<file path="config.mk">
export PLATFORM = ihp-sg13g2
export DESIGN_NAME = uart_tx_fifo
export DESIGN_NICKNAME = d
export VERILOG_FILES = /design/src/rtl/uart_tx_fifo.sv
export SDC_FILE = /design/constraint.sdc
export NUM_CORES = 1
export LEC_CHECK = 0
export ABC_AREA = 1
export BUFFER_PORTS_ARGS = -buffer_cell sg13g2_buf_2
export CELL_PAD_IN_SITES_DETAIL_PLACEMENT = 1
export CELL_PAD_IN_SITES_GLOBAL_PLACEMENT = 2
export CORE_UTILIZATION = 41
export DETAILED_ROUTE_END_ITERATION = 8
export PLACE_DENSITY_LB_ADDON = 0.1
export SYNTH_ARGS = -nofsm -noshare
export SYNTH_HDL_FRONTEND = slang
export SYNTH_SLANG_ARGS = --single-unit
</file>
<file path="constraint.sdc">
create_clock -name clk -period 1.35 [get_ports clk]
set_input_delay 0.0675 -clock clk [delete_from_list [all_inputs] [get_ports clk]]
set_output_delay 0.0675 -clock clk [all_outputs]
set_load 0.01 [all_outputs]
</file>
<file path="src/rtl/uart_tx_fifo.sv">
// Transmit-side frame FIFO with a launcher FSM that pulses the UART transmitter's start input
// and tracks its busy flag, flagging frames the transmitter never acknowledged.
module uart_tx_fifo #(
    parameter int unsigned FRAME_BITS   = 8,
    parameter int unsigned DEPTH        = 16,
    parameter int unsigned BUSY_TIMEOUT = 4
) (
    input  logic                    clk,
    input  logic                    reset,
    input  logic                    wr_en,
    input  logic [FRAME_BITS-1:0]   wr_data,
    output logic                    full,
    output logic                    empty,
    output logic [$clog2(DEPTH):0]  count,
    output logic                    overflow,
    output logic                    tx_start,
    output logic [FRAME_BITS-1:0]   tx_data,
    input  logic                    tx_status,
    output logic                    lost_frame
);

    localparam int unsigned AW = $clog2(DEPTH);
    localparam int unsigned CW = AW + 1;
    localparam int unsigned TW = $clog2(BUSY_TIMEOUT) + 1;

    typedef enum logic [1:0] {StIdle, StLaunch, StWaitBusy, StWaitDone} state_e;

    state_e                 state_q, state_d;
    logic [FRAME_BITS-1:0]  mem [DEPTH];
    logic [AW-1:0]          rd_ptr_q, wr_ptr_q;
    logic [CW-1:0]          count_q;
    logic [TW-1:0]          tmo_q, tmo_d;
    logic [FRAME_BITS-1:0]  tx_data_q;
    logic                   overflow_q, tx_start_q, lost_q;
    logic                   push, pop, lost_d;

    assign full       = (count_q == CW'(DEPTH));
    assign empty      = (count_q == '0);
    assign count      = count_q;
    assign overflow   = overflow_q;
    assign tx_start   = tx_start_q;
    assign tx_data    = tx_data_q;
    assign lost_frame = lost_q;

    // full is the registered value, so a push into a full FIFO drops even if a pop occurs
    assign push = wr_en && !full;

    always_comb begin
        state_d = state_q;
        tmo_d   = tmo_q;
        pop     = 1'b0;
        lost_d  = 1'b0;
        unique case (state_q)
            StIdle: begin
                if (!empty && !tx_status) begin
                    pop     = 1'b1;
                    state_d = StLaunch;
                end
            end
            StLaunch: begin
                tmo_d   = '0;
                state_d = StWaitBusy;
            end
            StWaitBusy: begin
                if (tx_status) begin
                    state_d = StWaitDone;
                end else begin
                    tmo_d = tmo_q + TW'(1);
                    // frame is dropped, not retried
                    if (tmo_d == TW'(BUSY_TIMEOUT - 1)) begin
                        lost_d  = 1'b1;
                        state_d = StIdle;
                    end
                end
            end
            StWaitDone: begin
                if (!tx_status) state_d = StIdle;
            end
            default: state_d = StIdle;
        endcase
    end

    always_ff @(posedge clk) begin
        if (reset) begin
            state_q    <= StIdle;
            rd_ptr_q   <= '0;
            wr_ptr_q   <= '0;
            count_q    <= '0;
            tmo_q      <= '0;
            tx_data_q  <= '0;
            overflow_q <= 1'b0;
            tx_start_q <= 1'b0;
            lost_q     <= 1'b0;
        end else begin
            state_q    <= state_d;
            tmo_q      <= tmo_d;
            overflow_q <= wr_en && full;
            tx_start_q <= pop;
            lost_q     <= lost_d;
            count_q    <= count_q + CW'(push) - CW'(pop);
            if (push) wr_ptr_q <= wr_ptr_q + AW'(1);
            if (pop) begin
                rd_ptr_q  <= rd_ptr_q + AW'(1);
                tx_data_q <= mem[rd_ptr_q];
            end
        end
    end

    // Storage is not reset; only pointers and count define validity.
    always_ff @(posedge clk) begin
        if (push) mem[wr_ptr_q] <= wr_data;
    end

endmodule

</file>
==> flow_metrics.env, run 1 <==
export IMPL_setup_violations=0
export IMPL_layout_drive_gt1_share=0.145
export IMPL_fp_dieW_um=217
export IMPL_crit_type="register to register"
export IMPL_final_common_cell="tiehi"
export IMPL_fanout_violations=1
export IMPL_fillerInstances=2155
export IMPL_synth_seq_cells=157
export IMPL_p_per_area_mw_per_mm2=858
export IMPL_r2r_slack_ns=0.07
export IMPL_row_count=47
export IMPL_ys_seq_area_frac=0.569
export IMPL_fin_skew_ns=0.00575
export IMPL_grt_max_degree=17
export IMPL_synthFlopType="dfrbpq_1"
export IMPL_cp_cell_sequence="nor2_2 -> nand4_1 -> nand2_2 -> buf_8 -> xnor2_1 -> nor2b_2 -> nand3_1 -> nand3_1 -> nand2_1 -> nor2b_2"
export IMPL_fin_crit_sh=0.946
export IMPL_cp_slowest_cell="dfrbpq_2"
export IMPL_hold_ws_ns=0.0345
export IMPL_cts_max_level=5
export IMPL_antenna_found_initial=0
export IMPL_status="finished, violations left"
export IMPL_layout_cells_non_filler=1129
export IMPL_drtAntennaViolNets=0
export IMPL_whs_path_depth=3
export IMPL_worstHoldStart="wr_data[3]"
export IMPL_cap_violations=0
export IMPL_grt_remaining_overflow=0
export IMPL_drt_initial_drc_count=233
export IMPL_rsz0062_at_grt="yes"
export IMPL_r2r_start="count[3]"
export IMPL_cts_tree="built"
export IMPL_area_delta_synth_final_pct=26.8
export IMPL_critPathLaunchType="register"
export IMPL_n_antenna_cell=0
export IMPL_num_vias=6381
export IMPL_fin_nets=1140
export IMPL_io_pins=30
export IMPL_p_total_mw=14.7
export IMPL_cts_buffer_depth=3
export IMPL_synth_area_mm2=0.0135
export IMPL_path_clk_slew_ns=0.02
export IMPL_first_global_vias=6839
export IMPL_die_area_mm2=0.0469
export IMPL_min_to="mem[15][3]"
export IMPL_gp_congestion=0.462
export IMPL_routedWlPerCell_um=27.3
export IMPL_required_ns=1.60
export IMPL_drt_pass1_iter_count=4
export IMPL_power_leakage_nw=932
export IMPL_crit_path_end_kind="register"
export IMPL_route_detailed_drc=0
export IMPL_wl_um=30800
export IMPL_cpPeakStageDelay_ns=0.19
export IMPL_synth_cells=820
export IMPL_fin_util=0.533
export IMPL_final_cell_mix="157 x tiehi, 154 x dfrbpq_1, 149 x nand2_1"
export IMPL_ir_drop_mv=12.5
export IMPL_ys_warn_count=1
export IMPL_root_buffer="buf_8"
export IMPL_post_synth_cell_area_avg_um2=16.5
export IMPL_core_area_mm2=0.0321
export IMPL_maxSlewViolCount=0
export IMPL_place_area_mm2=0.0152
export IMPL_insertion_delay_ns=0.37
export IMPL_fin_crit_ns=1.28
export IMPL_place_hpwl_um=23700
export IMPL_timing_setup_tns_ns=0
export IMPL_tightest_slew_ns=0.297
export IMPL_fin_ws_ns=0.0728
export IMPL_start_util=0.420
export IMPL_reg2reg_depth=10
export IMPL_fp_dieH_um=217
export IMPL_cts_buffers_inserted=49
export IMPL_drt_vias_per_instance=5.65
export IMPL_place_inst=1054
export IMPL_place_ws_ns=-0.00583
export IMPL_synth_distinct_cells=29
export IMPL_violations="fanout limit"
export IMPL_nWellTaps=0
export IMPL_clock_sinks=157
export IMPL_timing_hold_violations_final=0
export IMPL_groute_usage_overall=0.0879
export IMPL_grt_pass1_wl_um=47600
export IMPL_final_area_mm2=0.0171
export IMPL_r2r_end="count[3]"
export IMPL_portBuffers=29
export IMPL_hp_class="input port to register"
export IMPL_relSlewSlack=0.881
export IMPL_critPathArrivalTime_ns=1.52
export IMPL_fmax_ghz=0.783
export IMPL_path_max_fanout=8
==> logic make-up (layout without fill, tap and decap cells) <==
| family | count (synthesis) | after routing | synth area share |
|---|---|---|---|
| xor gates and xnor gates | 5 | 5 | 0.00537 |
| other | 1 | 157 | 0.000537 |
| and+or+nand+nor | 358 | 358 | 0.223 |
| buffers and inverters | 85 | 238 | 0.0536 |
| AOI/OAI and AO/OA | 214 | 214 | 0.149 |
| DFF | 157 | 157 | 0.569 |
==> area by class of cell <==
type                    count  area (µm²)  area share
flip-flops and latches    157        7700       0.449
multi-input cells         577        5100       0.298
clock buffers              49        1500      0.0878
repair buffers            153        1490      0.0869
tie cells                 157        1140      0.0665
inverters                  33         185      0.0108
clock inverters             3        16.3    0.000953
==> report_power, final <==
part | switching (mW) | internal, mW
clock | 1.59 | 3.52
sequential | 0.246 | 7.12
combinational | 1.31 | 0.926
total | 3.14 | 11.6
==> state kept, by name, summed over array words and instances, names as in the netlist <==
name        cells
tmo_q           3
lost_frame      1
tx_data         8
mem           128
tx_start        1
wr_ptr_q        4
overflow        1
rd_ptr_q        4
state_q         2
count           5
==> synthesized netlist by cell type (10+ instances only) <==
cell | n | area, µm²
nand3_1 | 64 | 581
buf_1 | 25 | 181
nand2b_1 | 50 | 454
nor3_1 | 14 | 127
buf_4 | 16 | 232
nand2_2 | 18 | 196
dfrbpq_1 | 157 | 7690
a22oi_1 | 10 | 108
inv_1 | 32 | 174
nand2_1 | 151 | 1100
nor2_1 | 38 | 276
o21ai_1 | 147 | 1330
a21oi_1 | 47 | 426
==> worst max-delay path: cells and delay by family (launching register included) <==
family	cells	cell delay, ns
AND/OR/NAND/NOR	8	0.78
flip-flops	1	0.19
buffers and inverters	1	0.10
XOR/XNOR	1	0.08
==> what timing repair did <==
item,in CTS,in global routing
pin swaps,0,9
resized for setup,2,33
setup endpoints to repair,3,98
hold buffers,10,0
gates cloned,0,0
endpoints found under the hold margin,13,0
setup buffers,0,13
==> routing by layer <==
| layer | GRT usage | routed length [µm] | vias up |
|---|---|---|---|
| Metal1 | - | - | 3345 |
| Metal2 | 0.221 | 16900 | 2956 |
| Metal3 | 0.139 | 13400 | 80 |
| Metal4 | 0.000467 | 521 | 0 |
| Metal5 | 0 | 0 | - |
==> how the worst max path moves through the flow <==
stage                startpoint          to  slack, ns  cells after the start
floorplan              count[2]    count[2]       0.19                     11
global placement    rd_ptr_q[1]  tx_data[1]      -0.01                     10
detailed placement  rd_ptr_q[1]  tx_data[1]     -0.006                     10
CTS                 rd_ptr_q[1]  tx_data[1]      0.009                     10
global route           count[3]    count[3]      -0.03                     10
finish                 count[3]    count[3]       0.07                     10
No activity file was read; power rests on OpenSTA's default activity.
==> run 2, diff against run 1 <==
--- a/config.mk
+++ b/config.mk
@@ -5,11 +5,11 @@
 export SDC_FILE = /design/constraint.sdc
 export NUM_CORES = 1
 export LEC_CHECK = 0
-export ABC_AREA = 1
+export ABC_AREA = 0
 export BUFFER_PORTS_ARGS = -buffer_cell sg13g2_buf_2
 export CELL_PAD_IN_SITES_DETAIL_PLACEMENT = 1
 export CELL_PAD_IN_SITES_GLOBAL_PLACEMENT = 2
-export CORE_UTILIZATION = 41
+export CORE_UTILIZATION = 45
 export DETAILED_ROUTE_END_ITERATION = 8
 export PLACE_DENSITY_LB_ADDON = 0.1
 export SYNTH_ARGS = -nofsm -noshare
==> flow_metrics.env, run 2 <==
export IMPL_antenna_found_initial=0
export IMPL_wl_um=26300
export IMPL_row_count=46
export IMPL_place_hpwl_um=19700
export IMPL_fmax_ghz=0.785
export IMPL_drt_vias_per_instance=5.73
export IMPL_root_buffer="buf_8"
export IMPL_hp_class="input port to register"
export IMPL_synth_most_common_cell="mux2_1"
export IMPL_route_detailed_drc=0
export IMPL_synth_commonest_cells="162 x mux2_1, 157 x dfrbpq_1, 36 x buf_1"
export IMPL_path_max_fanout=8
export IMPL_rsz0062_at_grt="no"
export IMPL_path_clk_slew_ns=0.02
export IMPL_crit_path_end_kind="register"
export IMPL_fp_dieH_um=210
export IMPL_area_delta_synth_final_pct=23.1
export IMPL_synth_top_area_frac=0.555
export IMPL_first_global_vias=5684
export IMPL_cts_max_level=5
export IMPL_final_area_mm2=0.0171
export IMPL_synth_cells=618
export IMPL_power_leakage_nw=874
export IMPL_critPathLaunchType="register"
export IMPL_fin_crit_sh=0.943
export IMPL_place_area_mm2=0.0153
export IMPL_grt_max_degree=17
export IMPL_clock_sinks=157
export IMPL_portBuffers=29
export IMPL_maxSlewViolCount=0
export IMPL_routedWlPerCell_um=29.8
export IMPL_fin_ws_ns=0.0767
export IMPL_required_ns=1.60
export IMPL_relSlewSlack=0.885
export IMPL_synth_distinct_cells=35
export IMPL_cts_tree="built"
export IMPL_layout_drive_gt1_share=0.138
export IMPL_tightest_slew_ns=0.288
export IMPL_n_antenna_cell=0
export IMPL_ir_drop_mv=6.28
export IMPL_io_pins=30
export IMPL_largest_register_ffs=128
export IMPL_fin_crit_ns=1.27
export IMPL_fanout_violations=1
export IMPL_post_synth_cell_area_avg_um2=22.4
export IMPL_core_area_mm2=0.0305
export IMPL_cts_buffers_inserted=49
export IMPL_cap_violations=0
export IMPL_fin_util=0.560
export IMPL_status="finished, violations left"
export IMPL_fin_nets=892
export IMPL_yosysTopAreaCell="dfrbpq_1"
export IMPL_ys_top_cells_by_area="dfrbpq_1 56%, mux2_1 21%, mux4_1 1.9%"
export IMPL_synth_seq_cells=157
export IMPL_die_area_mm2=0.0443
export IMPL_ys_warn_count=1
export IMPL_final_common_cell="mux2_1"
export IMPL_nWellTaps=0
export IMPL_grt_remaining_overflow=0
export IMPL_critPathArrivalTime_ns=1.53
export IMPL_top_register="mem"
export IMPL_place_ws_ns=-0.0465
export IMPL_num_vias=5045
export IMPL_crit_type="register to register"
export IMPL_fp_dieW_um=210
export IMPL_groute_usage_overall=0.0827
export IMPL_setup_violations=0
export IMPL_start_util=0.455
export IMPL_final_cell_mix="162 x mux2_1, 157 x tiehi, 156 x dfrbpq_1"
export IMPL_p_per_area_mw_per_mm2=824
export IMPL_cts_buffer_depth=3
export IMPL_drt_initial_drc_count=195
export IMPL_synth_area_mm2=0.0139
export IMPL_violations="fanout limit"
export IMPL_grt_pass1_wl_um=41600
export IMPL_drt_pass1_iter_count=4
export IMPL_synthFlopType="dfrbpq_1"
export IMPL_fin_skew_ns=0.00447
export IMPL_ys_seq_area_frac=0.555
export IMPL_gp_congestion=0.457
export IMPL_timing_hold_violations_final=0
export IMPL_drtAntennaViolNets=0
export IMPL_insertion_delay_ns=0.37
run 2: final timing paths:
path | end | depth (start not counted) | start | slack [ns]
worst max-delay path | tx_data[7] | 6 | rd_ptr_q[2] | 0.08
worst min-delay path | mem[15][0] | 3 | wr_data[0] | 0.07
worst max register to register | tx_data[7] | 6 | rd_ptr_q[2] | 0.08
worst min register to register | mem[5][1] | 1 | mem[5][1] | 0.32
run 2: final cells by class:
type                            count  area (µm²)
Fill cell                        1847       13400
Sequential cell                   157        7690
Multi-Input combinational cell    385        5410
Clock buffer                       49        1500
Timing Repair Buffer              122        1250
Tie cell                          157        1140
Inverter                            8        43.5
Clock inverter                      3        16.3
run 2: logic make-up after synthesis:
group	Yosys count	share of synthesized area
AND/OR/NAND/NOR	130	0.0876
flip-flops	157	0.555
XOR/XNOR	12	0.0126
other	1	0.000524
AO/OA/AOI/OAI	67	0.0475
multiplexers	176	0.242
buffers and inverters	75	0.0551
run 2: per-layer routing:
metal | GRT usage | wire length, µm | vias to the layer above | part of all wire
Metal1 | - | - | 2679 | -
Metal5 | 0 | 0 | - | 0
Metal3 | 0.123 | 10800 | 36 | 0.41
Metal2 | 0.214 | 14900 | 2330 | 0.57
Metal4 | 0.00379 | 524 | 0 | 0.020
run 2: power by group:
group / total [mW] / internal, mW / switching, mW
combinational: 1.71 / 0.905 / 0.809
clock: 5.06 / 3.52 / 1.54
sequential: 7.28 / 7.06 / 0.217
total: 14.1 / 11.5 / 2.57
run 2: repair_timing:
action | 4_1_cts | 5_1_grt
hold buffers | 9 | 0
pin swaps | 1 | 2
hold endpoints to repair | 26 | 0
setup buffers | 2 | 4
resized for setup | 0 | 8
setup endpoints to repair | 8 | 68
run 2: metrics by stage:
stage / power (mW) / std cells / hold WS (ns) / TNS [ns]
2_1_floorplan: 8.45 / 774 / 0.194 / 0
4_1_cts: 14.1 / 877 / 0.0406 / 0
6_report: 14.1 / 881 / 0.0692 / 0
3_3_place_gp: 8.94 / 814 / 0.273 / 0
5_1_grt: 14.6 / 881 / 0.0526 / 0
3_5_place_dp: 8.99 / 814 / 0.277 / -0.300
run 2: critical path: stages, from the launching register on:
cell and delay [ns]:
dfrbpq_1 0.23, buf_8 0.12, buf_1 0.21, mux2_1 0.21
a22oi_1 0.12, nand4_1 0.17, nor2b_1 0.10
==> run 3, diff against run 2 <==
==> constraint.sdc (replaced) <==
create_clock -name clk -period 1.35 [get_ports clk]
set_input_delay 0.135 -clock clk [delete_from_list [all_inputs] [get_ports clk]]
set_output_delay 0.135 -clock clk [all_outputs]
set_load 0.01 [all_outputs]
==> flow_metrics.env, run 3 (synthesized netlist as in run 2, its figures left out) <==
export IMPL_die_area_mm2=0.0443
export IMPL_cp_slowest_cell="dfrbpq_1"
export IMPL_critPathLaunchType="register"
export IMPL_cpPeakStageDelay_ns=0.27
export IMPL_grt_remaining_overflow=0
export IMPL_io_pins=30
export IMPL_wl_um=27200
export IMPL_p_int_mw=11.5
export IMPL_gp_congestion=0.457
export IMPL_place_hpwl_um=20100
export IMPL_hp_class="input port to register"
export IMPL_critPathArrivalTime_ns=1.54
export IMPL_grt_pass1_wl_um=42200
export IMPL_cts_max_level=5
export IMPL_ir_drop_mv=12.3
export IMPL_drt_vias_per_instance=5.83
export IMPL_cap_violations=0
export IMPL_metal2_length_um=15500
export IMPL_fin_nets=895
export IMPL_power_leakage_nw=877
export IMPL_antenna_found_initial=0
export IMPL_groute_usage_overall=0.0848
export IMPL_p_sw_mw=2.65
export IMPL_portBuffers=29
export IMPL_routed_wl_metal3_um=11400
export IMPL_clkPwrFrac=0.361
export IMPL_cts_buffer_depth=3
export IMPL_cts_tree="built"
export IMPL_fin_ws_ns=0.0453
export IMPL_insertion_delay_ns=0.37
export IMPL_status="finished, violations left"
export IMPL_final_cell_mix="162 x mux2_1, 157 x tiehi, 156 x dfrbpq_1"
export IMPL_first_global_vias=5591
export IMPL_fanout_violations=1
export IMPL_fin_crit_sh=0.966
export IMPL_comb_power_share=0.125
export IMPL_multi_input_area_mm2=0.00541
export IMPL_place_ws_ns=-0.306
export IMPL_drt_initial_drc_count=297
export IMPL_layout_drive_gt1_share=0.152
export IMPL_root_buffer="buf_8"
export IMPL_relSlewSlack=0.908
export IMPL_start_util=0.455
export IMPL_place_area_mm2=0.0154
export IMPL_violations="fanout limit"
export IMPL_timing_hold_violations_final=0
export IMPL_seqPwrFrac=0.514
export IMPL_fmax_ghz=0.766
export IMPL_drt_pass1_iter_count=5
export IMPL_crit_path_end_kind="register"
export IMPL_final_common_cell="mux2_1"
export IMPL_p_per_area_mw_per_mm2=825
export IMPL_path_max_fanout=8
export IMPL_swShare=0.187
export IMPL_layout_cells_non_filler=884
export IMPL_n_antenna_cell=0
export IMPL_grt_max_degree=17
export IMPL_fin_skew_ns=0.00613
export IMPL_hold_ws_ns=0.0365
export IMPL_clock_sinks=157
export IMPL_path_clk_slew_ns=0.03
export IMPL_fillerInstances=1835
export IMPL_core_area_mm2=0.0305
export IMPL_rsz0062_at_grt="yes"
export IMPL_drtAntennaViolNets=0
export IMPL_maxSlewViolCount=0
export IMPL_nWellTaps=0
export IMPL_largest_register_ffs=128
export IMPL_num_vias=5151
export IMPL_fp_dieW_um=210
export IMPL_fin_util=0.563
export IMPL_place_inst=817
export IMPL_metal4_wirelength_um=371
export IMPL_p_total_mw=14.2
export IMPL_fp_dieH_um=210
export IMPL_fin_crit_ns=1.30
export IMPL_cp_cell_sequence="buf_4 -> and2_1 -> and2_2 -> a22oi_1 -> and4_1 -> a21oi_1"
export IMPL_tightest_slew_ns=0.231
export IMPL_final_seq_area_mm2=0.00769
export IMPL_required_ns=1.59
export IMPL_area_delta_synth_final_pct=23.8
export IMPL_timing_setup_tns_ns=0
export IMPL_setup_violations=0
export IMPL_route_detailed_drc=0
export IMPL_top_register="mem"
export IMPL_row_count=46
export IMPL_cts_buffers_inserted=49
export IMPL_routedWlPerCell_um=30.8
export IMPL_final_area_mm2=0.0172
export IMPL_crit_type="register to register"
[run 3: repair_timing]
action | 4_1_cts | 5_1_grt
pin swaps | 3 | 6
hold endpoints to repair | 14 | 0
setup buffers | 3 | 6
hold buffers | 6 | 0
setup endpoints to repair | 42 | 96
resized for setup | 5 | 11
[run 3: power groups by stage]
stage | Clock (mW) | Sequential (mW) | Combinational, mW
after CTS | 5.15 | 7.28 | 1.73
after global placement | 0 | 7.31 | 1.65
after floorplan | 0 | 7.27 | 1.18
final | 5.12 | 7.28 | 1.77
after global routing | 5.36 | 7.32 | 1.93
after detailed placement | 0 | 7.33 | 1.69
[run 3: worst paths after layout]
path / cells after the start / endpoint / slack [ns] / startpoint
hold reg to reg: 1 / mem[2][7] / 0.32 / mem[2][7]
setup / recovery: 6 / tx_data[2] / 0.05 / rd_ptr_q[3]
setup reg to reg: 6 / tx_data[2] / 0.05 / rd_ptr_q[3]
hold / removal: 2 / mem[3][5] / 0.04 / wr_data[5]
[run 3: area by class of cell]
type / instances / area share
repair buffers: 125 / 0.0785
multi-input cells: 385 / 0.315
inverters: 8 / 0.00254
clock inverters: 3 / 0.000952
tie cells: 157 / 0.0664
flip-flops and latches: 157 / 0.448
clock buffers: 49 / 0.0877
[run 3: critical path: cells and delay by family, from the launching register on]
| family | cells | cell delay (ns) |
|---|---|---|
| compound gates | 2 | 0.26 |
| simple gates | 3 | 0.47 |
| flops | 1 | 0.27 |
| buf+inv | 1 | 0.17 |
[run 3: per-layer routing]
metal   GRT usage  part of all wire  up-vias
Metal1          -                 -     2689
Metal2      0.223              0.57     2386
Metal3      0.126              0.42       76
Metal4   0.000899             0.014        0
Metal5          0                 0        -
